==> src/rtl/handshake_slave_fifo.sv <==
// Valid/ack receive endpoint with a programmable pre-ack wait, buffering accepted words
// in a first-word-fall-through FIFO drained by a valid/ready consumer.
module handshake_slave_fifo #(
    parameter int unsigned DATA_W     = 8,
    parameter int unsigned DEPTH      = 4,
    parameter int unsigned CNT_W      = 4,
    parameter bit          FOUR_PHASE = 1'b0
) (
    input  logic                         clk,
    input  logic                         rst,
    input  logic [DATA_W-1:0]            in_data,
    input  logic                         in_valid,
    output logic                         in_ack,
    input  logic [CNT_W-1:0]             delay_cfg,
    output logic [DATA_W-1:0]            out_data,
    output logic                         out_valid,
    input  logic                         out_ready,
    output logic [$clog2(DEPTH+1)-1:0]   fill,
    output logic                         stall
);

    localparam int unsigned PTR_W  = $clog2(DEPTH);
    localparam int unsigned FILL_W = $clog2(DEPTH + 1);

    typedef enum logic [1:0] {S_IDLE, S_WAIT, S_ACK, S_REL} state_e;

    state_e              ps_q, ps_d;
    logic [CNT_W-1:0]    cnt_q, cnt_d;
    logic [CNT_W-1:0]    d_lat_q, d_lat_d;

    logic [DATA_W-1:0]   mem_q [DEPTH];
    logic [PTR_W-1:0]    wr_ptr_q, rd_ptr_q;
    logic [FILL_W-1:0]   fill_q;

    logic                full;
    logic                push;
    logic                pop;

    assign full      = (fill_q == FILL_W'(DEPTH));
    // At most one push is ever in flight, so the not-full check on entry to S_ACK suffices.
    assign push      = (ps_q == S_ACK);
    assign out_valid = (fill_q != '0);
    assign pop       = out_valid && out_ready;
    assign out_data  = out_valid ? mem_q[rd_ptr_q] : '0;
    assign fill      = fill_q;
    assign in_ack    = (ps_q == S_ACK) || (ps_q == S_REL);

    always_comb begin
        ps_d    = ps_q;
        cnt_d   = cnt_q;
        d_lat_d = d_lat_q;
        stall   = 1'b0;
        unique case (ps_q)
            S_IDLE: begin
                cnt_d = '0;
                if (in_valid) begin
                    d_lat_d = delay_cfg;
                    ps_d    = S_WAIT;
                end
            end
            S_WAIT: begin
                if (!in_valid) begin
                    ps_d  = S_IDLE;
                    cnt_d = '0;
                end else if (cnt_q != d_lat_q) begin
                    cnt_d = cnt_q + CNT_W'(1);
                end else if (full) begin
                    stall = 1'b1;
                end else begin
                    ps_d = S_ACK;
                end
            end
            S_ACK: begin
                cnt_d = '0;
                ps_d  = FOUR_PHASE ? S_REL : S_IDLE;
            end
            S_REL: begin
                if (!in_valid) ps_d = S_IDLE;
            end
        endcase
    end

    always_ff @(posedge clk) begin
        if (rst) begin
            ps_q    <= S_IDLE;
            cnt_q   <= '0;
            d_lat_q <= '0;
        end else begin
            ps_q    <= ps_d;
            cnt_q   <= cnt_d;
            d_lat_q <= d_lat_d;
        end
    end

    always_ff @(posedge clk) begin
        if (rst) begin
            wr_ptr_q <= '0;
            rd_ptr_q <= '0;
            fill_q   <= '0;
        end else begin
            if (push) wr_ptr_q <= wr_ptr_q + PTR_W'(1);
            if (pop)  rd_ptr_q <= rd_ptr_q + PTR_W'(1);
            unique case ({push, pop})
                2'b10:   fill_q <= fill_q + FILL_W'(1);
                2'b01:   fill_q <= fill_q - FILL_W'(1);
                default: fill_q <= fill_q;
            endcase
        end
    end

    // Storage is deliberately left uncleared on reset; emptiness is tracked by fill_q.
    always_ff @(posedge clk) begin
        if (!rst && push) mem_q[wr_ptr_q] <= in_data;
    end

endmodule
==> config.mk <==
export PLATFORM = ihp-sg13g2
export DESIGN_NAME = handshake_slave_fifo
export DESIGN_NICKNAME = d
export VERILOG_FILES = /design/src/rtl/handshake_slave_fifo.sv
export SDC_FILE = /design/constraint.sdc
export NUM_CORES = 1
export LEC_CHECK = 0
export ABC_AREA = 1
export BUFFER_PORTS_ARGS = -buffer_cell sg13g2_buf_4
export CORE_MARGIN = 20
export CORE_UTILIZATION = 30
export DETAILED_ROUTE_END_ITERATION = 6
export GPL_ROUTABILITY_DRIVEN = 0
export SLEW_MARGIN = 20
export SYNTH_ARGS = -nofsm -noshare
export SYNTH_HDL_FRONTEND = slang
export SYNTH_SLANG_ARGS = --single-unit
==> constraint.sdc <==
create_clock -name clk -period 0.8 [get_ports clk]
set_input_delay 0.16 -clock clk [delete_from_list [all_inputs] [get_ports clk]]
set_output_delay 0.16 -clock clk [all_outputs]
set_load 0.05 [all_outputs]
==> results by group, run 1 <==
GRT
  • Final global-route overflow total: 0
  • Vias in the first global route: 2345
  • Overall Global Routing Usage: 4.750%
  • Largest net degree at the start of global routing: 9
  • Antenna violations before repair: 0
  • Global-route wire length before repair: 14.41 mm

Outcome
  • Status: complete, but fails checks
  • Failing checks: setup timing

Logic synthesis
  • Sequential share of the synthesized area: 53.50%
  • #FFs+latches synth: 51
  • Ys Warns: 1
  • Post-synthesis area per instance: 15.57 µm²
  • Mapped cell area: 0.004670 mm²
  • Synth cell types: 24
  • Post-Syn Instances: 300

Clock network
  • Clock Latency Late Sink: 0.24 ns
  • CTS tree: built
  • CTS Hold Bufs: 0
  • CTS Buf Count: 9
  • Root Driver: buf_4
  • H-Tree Depth: 3
  • CTS Sinks: 51
  • Clk slew on worst S/H paths: 0.06 ns
  • Bufs on Longest Clock Path: 2

STA
  • Least-Margin Pin Slew: 0.1532 ns
  • Final hold vios: 0
  • Max-fanout violation count: 0
  • Relative slew slack: 93.89%
  • RSZ-0062 raised after global routing: yes
  • Max Fclk: 884.2 MHz
  • Setup slack after layout: -0.3310 ns
  • Max Slew Vio Count: 0
  • Final setup fails: 61
  • Shortest period the worst path allows: 1.131 ns
  • Final period util: 141.4%
  • Hold Slack: 0.1297 ns
  • Clock skew: 0.009526 ns

Placement
  • Setup WS pre-CTS: -0.1712 ns
  • Post-detail-place hpwl: 6.740 mm
  • Dpl cell area: 0.005850 mm²
  • I/O Buffers: 29

Power and ir drop
  • P_leak: 558.2 nW
  • Max VDD drop: 8.611 mV
  • P per Cell Area: 1038 mW/mm²
  • Power, Total: 7.038 mW

Worst setup path
  • CP Max Fanout: 8
  • CP peak stage delay: 0.21 ns
  • Crit path kind: register to register
  • CP Launch Type: register
  • RR Startpoint: ps_q[1]
  • FF-to-FF End: mem_q[1][6]
  • R2r setup slk: -0.33 ns
  • Worst Path Arrival: 1.24 ns
  • CP top delay family: buffers and inverters
  • Buf/Inv on CP: 6
  • WP data required: 0.91 ns
  • CP Cell Sequence: inv_4 > buf_1 > buf_8 > nor2_2 > inv_2 > nor2_2 > nand3_1 > buf_2 > buf_8 > o21ai_1
  • R2R depth: 10
  • CP endpoint kind: register
  • Crit path max-delay cell type: dfrbpq_2

Layout
  • Share of cells above drive strength 1: 30.42%
  • Synth-to-Final Area Change: 45.14%
  • Multi-input gate area: 0.001900 mm²
  • Post-route cell area: 0.006779 mm²
  • Register Area: 0.002515 mm²
  • Filler cells: 925
  • Final Net Count: 468
  • Inserted Diodes: 0

Detailed routing
  • Metal2 wire length: 5.776 mm
  • DRC: 0
  • Mean number of vias per cell: 5.077
  • DR vias: 2320
  • WL Metal4: 155 µm
  • Starting DRT DRC Count: 97
  • Routed WL: 9.419 mm
  • Wirelength per Cell: 20.61 µm
  • Router iterations before antenna repair: 4
  • Post-route ant nets: 0
  • WL Metal3: 3.448 mm

Die
  • Die height: 164.8 µm
  • Die width: 164.8 µm
  • Die footprint: 0.02715 mm²
  • Row count: 32
  • Core Area: 0.01504 mm²
  • Starting Density: 31.06%
  • I/O pin total: 30
  • Well Taps: 0

Worst hold path
  • Worst Hold Class: primary input to register
  • Worst Hold Path Cells: 3
  • Worst Hold Launch: delay_cfg[0]
  • WHS Endpoint: d_lat_q[0]

Flow run
  • Max_cap viols: 0
## placed cells by master, fill, tap and decap left out
cell      count
dfrbpq_2      9
nand3_1      20
a21oi_2      17
dfrbpq_1     42
and2_2        1
inv_4         5
nor3_1        1
inv_1        33
nor2_1        3
a21oi_1      16
nand2b_1     17
o21ai_1      51
nand4_1       1
xnor2_1       6
nor2_2        9
nand3b_1      1
nand2_2      12
buf_2        15
buf_1        36
buf_16        4
and3_1        1
tiehi        51
nor3_2        2
inv_2         6
buf_8        31
nand2_1      39
buf_4        28
## layer usage
layer | global-route usage, % | up-vias | part of all wire [%]
Metal1 | - | 1276 | -
Metal2 | 13.36 | 1009 | 61
Metal3 | 6.458 | 33 | 37
Metal4 | 0 | 2 | 1.6
Metal5 | 0 | - | 0.40
## sequential cells by signal, indices dropped and copies added, names as in the netlist, named ones only
| name | count |
|---|---|
| mem_q | 32 |
| d_lat_q | 4 |
| rd_ptr_q | 2 |
| cnt_q | 4 |
| ps_q | 2 |
| fill | 3 |
| wr_ptr_q | 2 |
## repair_timing
action,CTS,global route
setup endpoints to repair,62,65
gates resized for setup,54,43
pin swaps,21,22
setup buffers,17,12
endpoints found under the hold margin,0,0
## stage by stage
step                      utilization (%)  setup TNS, ns  cells
after CTS                           42.85         -10.87    454
after global routing                45.08         -19.04    457
after floorplan                         -         -8.758    350
after global placement              38.90         -4.189    422
after detailed placement            38.90         -5.428    422
final                               45.08         -14.96    457
## where the power goes
| group | internal, mW | switching [mW] | total, mW |
|---|---|---|---|
| clock network | 0.462 | 0.593 | 1.06 |
| logic | 1.09 | 1.06 | 2.16 |
| registers | 3.74 | 0.0808 | 3.83 |
## worst reg2reg max path, stage delays in order (launching register included)
cell      delay (ns)
dfrbpq_2        0.21
inv_4           0.03
buf_1           0.07
buf_8           0.07
nor2_2          0.06
inv_2           0.04
nor2_2          0.09
nand3_1         0.13
buf_2           0.12
buf_8           0.08
o21ai_1         0.09
## worst max-delay path by stage
stage               cells past startpoint          end  startpoint  slack (ns)
global placement                        8     cnt_q[1]    in_valid       -0.14
finish                                 10  mem_q[1][6]     ps_q[1]       -0.33
detailed placement                      8     cnt_q[1]    in_valid       -0.17
floorplan                               9      fill[2]     fill[1]       -0.27
CTS                                     6  out_data[4]    register       -0.33
global route                           10  mem_q[1][0]     ps_q[1]       -0.43
## area by class of cell
type	instances	share of cell area, %
clock buffer	11	2.141
clock inverter	5	0.4015
inverter	39	3.694
multi-input combinational	197	28.02
sequential	51	37.10
tie	51	5.460
timing repair buffer	103	23.18
## logic make-up (layout without fill, tap and decap cells)
family | after synthesis | count (layout) | share of synthesized area (%)
compound gates | 84 | 84 | 16.32
xor+xnor | 6 | 6 | 1.865
buf+inv | 51 | 158 | 9.169
flops | 51 | 51 | 53.50
other cells | 1 | 51 | 0.1554
simple gates | 107 | 107 | 19.00
## cells in the mapped netlist, drive strengths merged
master / n / area share (%)
dfrbpq: 51 / 53
nand2: 51 / 8.2
o21ai: 51 / 9.9
inv: 39 / 4.7
a21oi: 33 / 6.4
nand3: 20 / 3.9
nand2b: 17 / 3.3
buf: 12 / 4.5
nor2: 12 / 2.1
xnor2: 6 / 1.9
nor3: 3 / 0.58
and2: 1 / 0.19
and3: 1 / 0.27
nand3b: 1 / 0.27
nand4: 1 / 0.23
tiehi: 1 / 0.16
Note: power is estimated with default switching activity, not from simulation.
==> inputs of run 2 (changes only) <==
--- a/config.mk
+++ b/config.mk
@@ -11,6 +11,7 @@
 export CORE_UTILIZATION = 30
 export DETAILED_ROUTE_END_ITERATION = 6
 export GPL_ROUTABILITY_DRIVEN = 0
+export GPL_TIMING_DRIVEN = 0
 export SLEW_MARGIN = 20
 export SYNTH_ARGS = -nofsm -noshare
 export SYNTH_HDL_FRONTEND = slang
==> run 2 against run 1 <==
Compared with the run above: fmax down 7.4%; hold slack worse by 0.028 ns; total power down 1.2%; die area unchanged; the run still ends with setup timing unresolved; via count up 2.8%; cell count down 0.88%; largest power group unchanged.
==> results by group, run 2 (synthesized netlist as in run 1, its figures left out) <==
Detailed routing
  • DRC: 0
  • Mean number of vias per cell: 5.263
  • WL Metal3: 3.667 mm
  • DR vias: 2384
  • Routed WL: 9.827 mm
  • Router iterations before antenna repair: 4
  • Metal2 wire length: 5.565 mm
  • Wirelength per Cell: 21.69 µm
  • WL Metal4: 595 µm
  • Post-route ant nets: 0
  • Starting DRT DRC Count: 199

Worst setup path
  • CP Cell Sequence: buf_8 > inv_8 > buf_16 > buf_16 > a21oi_2 > o21ai_1 > a21oi_2 > buf_8
  • CP endpoint kind: output port
  • Worst Path Arrival: 1.06 ns
  • Crit path max-delay cell type: dfrbpq_2
  • CP peak stage delay: 0.20 ns
  • WP data required: 0.64 ns
  • Crit path kind: register to output port
  • CP Max Fanout: 8
  • CP Launch Type: register
  • RR Startpoint: ps_q[1]

STA
  • Clock skew: 0.004132 ns
  • Final hold vios: 0
  • Setup slack after layout: -0.4214 ns
  • Max-fanout violation count: 0
  • Final setup fails: 59
  • Max Slew Vio Count: 0
  • Least-Margin Pin Slew: 0.1915 ns
  • Final period util: 152.7%
  • Max Fclk: 818.8 MHz
  • Relative slew slack: 92.36%
  • RSZ-0062 raised after global routing: yes
  • Shortest period the worst path allows: 1.221 ns

Power and ir drop
  • Comb power frac: 29.7%
  • Power, Total: 6.951 mW
  • Sequential share of power: 55.2%
  • P_leak: 561.1 nW
  • Clock network power share: 15.0%
  • Switching pwr: 1.741 mW
  • P per Cell Area: 995.3 mW/mm²
  • Cell internal pwr: 5.209 mW
  • Max VDD drop: 21.45 mV
  • Sw Share: 25.05%

Clock network
  • Clk slew on worst S/H paths: 0.05 ns
  • CTS tree: built
  • Clock Latency Late Sink: 0.23 ns
  • Bufs on Longest Clock Path: 2
  • Root Driver: buf_4
  • H-Tree Depth: 3
  • CTS Buf Count: 9
  • CTS Hold Bufs: 0
  • CTS Sinks: 51

Die
  • Well Taps: 0
  • Die footprint: 0.02715 mm²
  • Row count: 32
  • I/O pin total: 30
  • Die height: 164.8 µm
  • Die width: 164.8 µm
  • Core Area: 0.01504 mm²
  • Starting Density: 31.06%

GRT
  • Vias in the first global route: 2409
  • Largest net degree at the start of global routing: 9
  • Global-route wire length before repair: 15.67 mm
  • Overall Global Routing Usage: 5.198%
  • Antenna violations before repair: 0
  • Final global-route overflow total: 0

Layout
  • Share of cells above drive strength 1: 32.89%
  • Post-route cell area: 0.006984 mm²
  • Max reg flops: 32
  • Filler cells: 869
  • Most frequent cells in the layout: o21ai_1 (51), tiehi (51), dfrbpq_1 (38)
  • Largest registers: mem_q (32), cnt_q (4), d_lat_q (4)
  • Inserted Diodes: 0
  • Final Net Count: 464
  • Multi-input gate area: 0.001909 mm²
  • Synth-to-Final Area Change: 49.53%
  • Largest reg by FF count: mem_q
  • Register Area: 0.002522 mm²

Placement
  • I/O Buffers: 29
  • Dpl cell area: 0.005605 mm²
  • Post-detail-place hpwl: 6.523 mm

Worst hold path
  • Worst Hold Class: primary input to register
  • Worst Hold Launch: rst

Outcome
  • Failing checks: setup timing
  • Status: complete, but fails checks

Flow run
  • Max_cap viols: 0
-- run 2: cell types whose count changed in the layout (fill, tap and decap cells not counted), moves of 3 or more --
cell | before | now
buf_1 | 36 | 28
buf_16 | 4 | 10
dfrbpq_1 | 42 | 38
dfrbpq_2 | 9 | 13
nand2_1 | 39 | 36
nand2_2 | 12 | 15
-- run 2: routing by layer --
metal	vias to the layer above	part of all wire (%)	GRT usage, %
Metal5	-	0	0
Metal3	96	37	6.916
Metal2	1011	57	14.82
Metal4	0	6.1	0
Metal1	1277	-	-
-- run 2: worst max-delay path: cells and delay by family, from the launching register on --
family                 cells  cell delay, ns
buffers and inverters      5            0.37
DFF                        1            0.20
AOI/OAI and AO/OA          3            0.26
-- run 2: layout make-up --
cell class              count  area share (%)
clock buffers              11           2.078
plain buffers              11           3.949
multi-input cells         197           27.33
repair buffers             88           21.10
inverters                  39           3.741
clock inverters             5          0.3897
flip-flops and latches     51           36.11
tie cells                  51           5.300
-- run 2: what timing repair did --
action,in CTS,in global routing
setup buffers,58,18
setup endpoints to repair,58,65
pin swaps,34,35
gates resized for setup,95,35
-- run 2: power groups by stage --
stage                     clock network, mW  logic [mW]  registers (mW)
after floorplan                           0       0.854            3.91
after global placement                    0        1.29            3.87
after detailed placement                  0        1.33            3.87
after CTS                              1.08        1.95            3.83
after global routing                   1.16        2.22            3.85
final                                  1.05        2.07            3.84
-- run 2: worst paths after layout --
| path | to | cells past startpoint | slack, ns |
|---|---|---|---|
| min reg2reg | mem_q[2][7] | 2 | 0.29 |
| min | cnt_q[3] | 2 | 0.10 |
| max reg2reg | mem_q[1][2] | 9 | -0.27 |
| max | out_data[3] | 8 | -0.42 |
-- run 2: per-stage QoR --
stage                     util, %  hold slack, ns  setup TNS (ns)  setup WS, ns  cells
after floorplan                 -          0.2127          -8.758       -0.2702    350
after global placement      36.84          0.2754          -9.993       -0.3867    379
after detailed placement    37.27          0.2803          -19.79       -0.6945    388
after CTS                   45.25         0.08223          -13.54       -0.4403    452
after global routing        46.44         0.08029          -16.63       -0.4972    453
final                       46.44          0.1017          -13.08       -0.4214    453
==> inputs of run 3 (changes only) <==
--- a/config.mk
+++ b/config.mk
@@ -8,10 +8,11 @@
 export ABC_AREA = 1
 export BUFFER_PORTS_ARGS = -buffer_cell sg13g2_buf_4
 export CORE_MARGIN = 20
-export CORE_UTILIZATION = 30
+export CORE_UTILIZATION = 52
 export DETAILED_ROUTE_END_ITERATION = 6
 export GPL_ROUTABILITY_DRIVEN = 0
 export GPL_TIMING_DRIVEN = 0
+export PLACE_DENSITY = 0.77
 export SLEW_MARGIN = 20
 export SYNTH_ARGS = -nofsm -noshare
 export SYNTH_HDL_FRONTEND = slang
==> constraint.sdc (replaced) <==
create_clock -name clk -period 0.8 [get_ports clk]
set_input_delay 0.04 -clock clk [delete_from_list [all_inputs] [get_ports clk]]
set_output_delay 0.04 -clock clk [all_outputs]
set_load 0.05 [all_outputs]
==> run 3 against run 2 <==
Compared with the run above: fmax rose by 6.6%; combinational power shrank 2%; critical path type unchanged; design area shrank 1.1%; the run still ends with setup timing unresolved; global-route usage up 3.0 points; register-to-register slack is essentially flat; total power is 0.60% lower; critical endpoint is now out_data[7].
==> results by group, run 3 (synthesized netlist as in run 1, its figures left out) <==
Detailed routing
  • Router iterations before antenna repair: 4
  • WL Metal3: 4.316 mm
  • Wirelength per Cell: 23.86 µm
  • Routed WL: 11.03 mm
  • Starting DRT DRC Count: 144
  • Post-route ant nets: 0
  • Mean number of vias per cell: 5.576
  • DR vias: 2576
  • Metal2 wire length: 6.027 mm
  • WL Metal4: 681 µm
  • DRC: 0

Clock network
  • Bufs on Longest Clock Path: 2
  • Clk slew on worst S/H paths: 0.05 ns
  • CTS Buf Count: 9
  • CTS Sinks: 51
  • H-Tree Depth: 3
  • Root Driver: buf_4
  • CTS tree: built
  • Clock Latency Late Sink: 0.24 ns

GRT
  • Antenna violations before repair: 0
  • Grt Metal3 use: 11.53%
  • Global-route wire length before repair: 16.39 mm
  • Busiest layer in global routing: Metal2
  • Overall Global Routing Usage: 8.185%
  • Metal2 Use GR: 22.61%
  • Vias in the first global route: 2529
  • Final global-route overflow total: 0
  • Metal4 Use GR: 0.02635%
  • Largest net degree at the start of global routing: 9

STA
  • Final setup fails: 56
  • Final hold vios: 0
  • Max Slew Vio Count: 0
  • Max Fclk: 873.2 MHz
  • RSZ-0062 raised after global routing: yes
  • Hold Slack: 0.008136 ns
  • Max-fanout violation count: 0
  • Final period util: 143.2%
  • Final TNS setup: -13.32 ns
  • Shortest period the worst path allows: 1.145 ns
  • Relative slew slack: 92.69%
  • Clock skew: 0.007335 ns
  • Least-Margin Pin Slew: 0.1832 ns
  • Setup slack after layout: -0.3452 ns

Layout
  • Final Net Count: 473
  • Synth-to-Final Area Change: 47.90%
  • Share of cells above drive strength 1: 31.82%
  • Largest registers: mem_q (32), cnt_q (4), d_lat_q (4)
  • Max reg flops: 32
  • Inserted Diodes: 0
  • Largest reg by FF count: mem_q
  • Most frequent cells in the layout: o21ai_1 (51), tiehi (51), dfrbpq_1 (40)

Die
  • Row count: 24
  • Starting Density: 54.44%
  • Die width: 134.8 µm
  • Die height: 134.8 µm
  • Well Taps: 0
  • I/O pin total: 30
  • Core Area: 0.008578 mm²
  • Die footprint: 0.01816 mm²

Outcome
  • Status: complete, but fails checks
  • Failing checks: setup timing

Power and ir drop
  • Max VDD drop: 13.82 mV
  • P_leak: 168.9 nW
  • P per Cell Area: 1000 mW/mm²

Worst setup path
  • CP Launch Type: register
  • CP Max Fanout: 4
  • Worst Path Arrival: 1.11 ns
  • CP endpoint kind: output port
  • R2R depth: 9
  • WP data required: 0.76 ns
  • Crit path kind: register to output port

Flow run
  • Max_cap viols: 0

Placement
  • I/O Buffers: 29
  • Post-detail-place hpwl: 6.295 mm

Worst hold path
  • Worst Hold Class: primary input to register
  • Worst Hold Path Cells: 3
==> run 3: cell type report <==
| type | instances | area [µm²] |
|---|---|---|
| tie | 51 | 370.1 |
| fill | 301 | 1671 |
| sequential | 51 | 2518 |
| multi-input combinational | 197 | 1920 |
| buffer | 11 | 261.3 |
| clock buffer | 11 | 145.2 |
| clock inverter | 5 | 27.22 |
| inverter | 39 | 252.2 |
| timing repair buffer | 97 | 1413 |
==> run 3: timing repair <==
| item | in CTS | in global routing |
|---|---|---|
| setup buffers | 57 | 13 |
| setup endpoints to repair | 57 | 61 |
| hold buffers | 3 | 0 |
| endpoints found under the hold margin | 6 | 0 |
| cloned | 0 | 0 |
| gates resized for setup | 88 | 24 |
| pin swaps | 36 | 30 |
==> run 3: routing by layer <==
metal / vias up / share of wire [%]
Metal5: - / 0
Metal4: 0 / 6.2
Metal3: 109 / 39
Metal2: 1183 / 55
Metal1: 1284 / -
==> run 3: final timing paths <==
check                                  start          end  slack [ns]
worst max-delay path                register  out_data[7]       -0.35
worst min-delay path            delay_cfg[1]   d_lat_q[1]       0.008
worst max register to register       ps_q[0]  mem_q[2][3]       -0.28
worst min register to register   mem_q[0][0]  mem_q[0][0]        0.29
==> run 3: critical path, stage by stage, from the launching register on <==
cell      delay, ns
dfrbpq_2       0.21
buf_8          0.08
inv_8          0.03
buf_1          0.09
a21oi_1        0.09
o21ai_1        0.08
a21oi_1        0.11
buf_4          0.16
==> run 3: stage by stage <==
stage | instance area, µm² | setup slack, ns | total power [mW] | util, % | cells
after floorplan | 5106 | -0.2619 | 4.745 | - | 350
after global placement | 5527 | -0.2524 | 5.141 | 64.42 | 379
after detailed placement | 5592 | -0.5395 | 5.181 | 65.19 | 388
after CTS | 6764 | -0.2824 | 6.663 | 78.85 | 459
after global routing | 6907 | -0.4175 | 7.136 | 80.52 | 462
final | 6907 | -0.3452 | 6.909 | 80.52 | 462
==> run 3: power breakdown <==
group / switching, mW / internal, mW
registers: 0.0917 / 3.74
clock network: 0.594 / 0.462
logic: 1.08 / 0.937
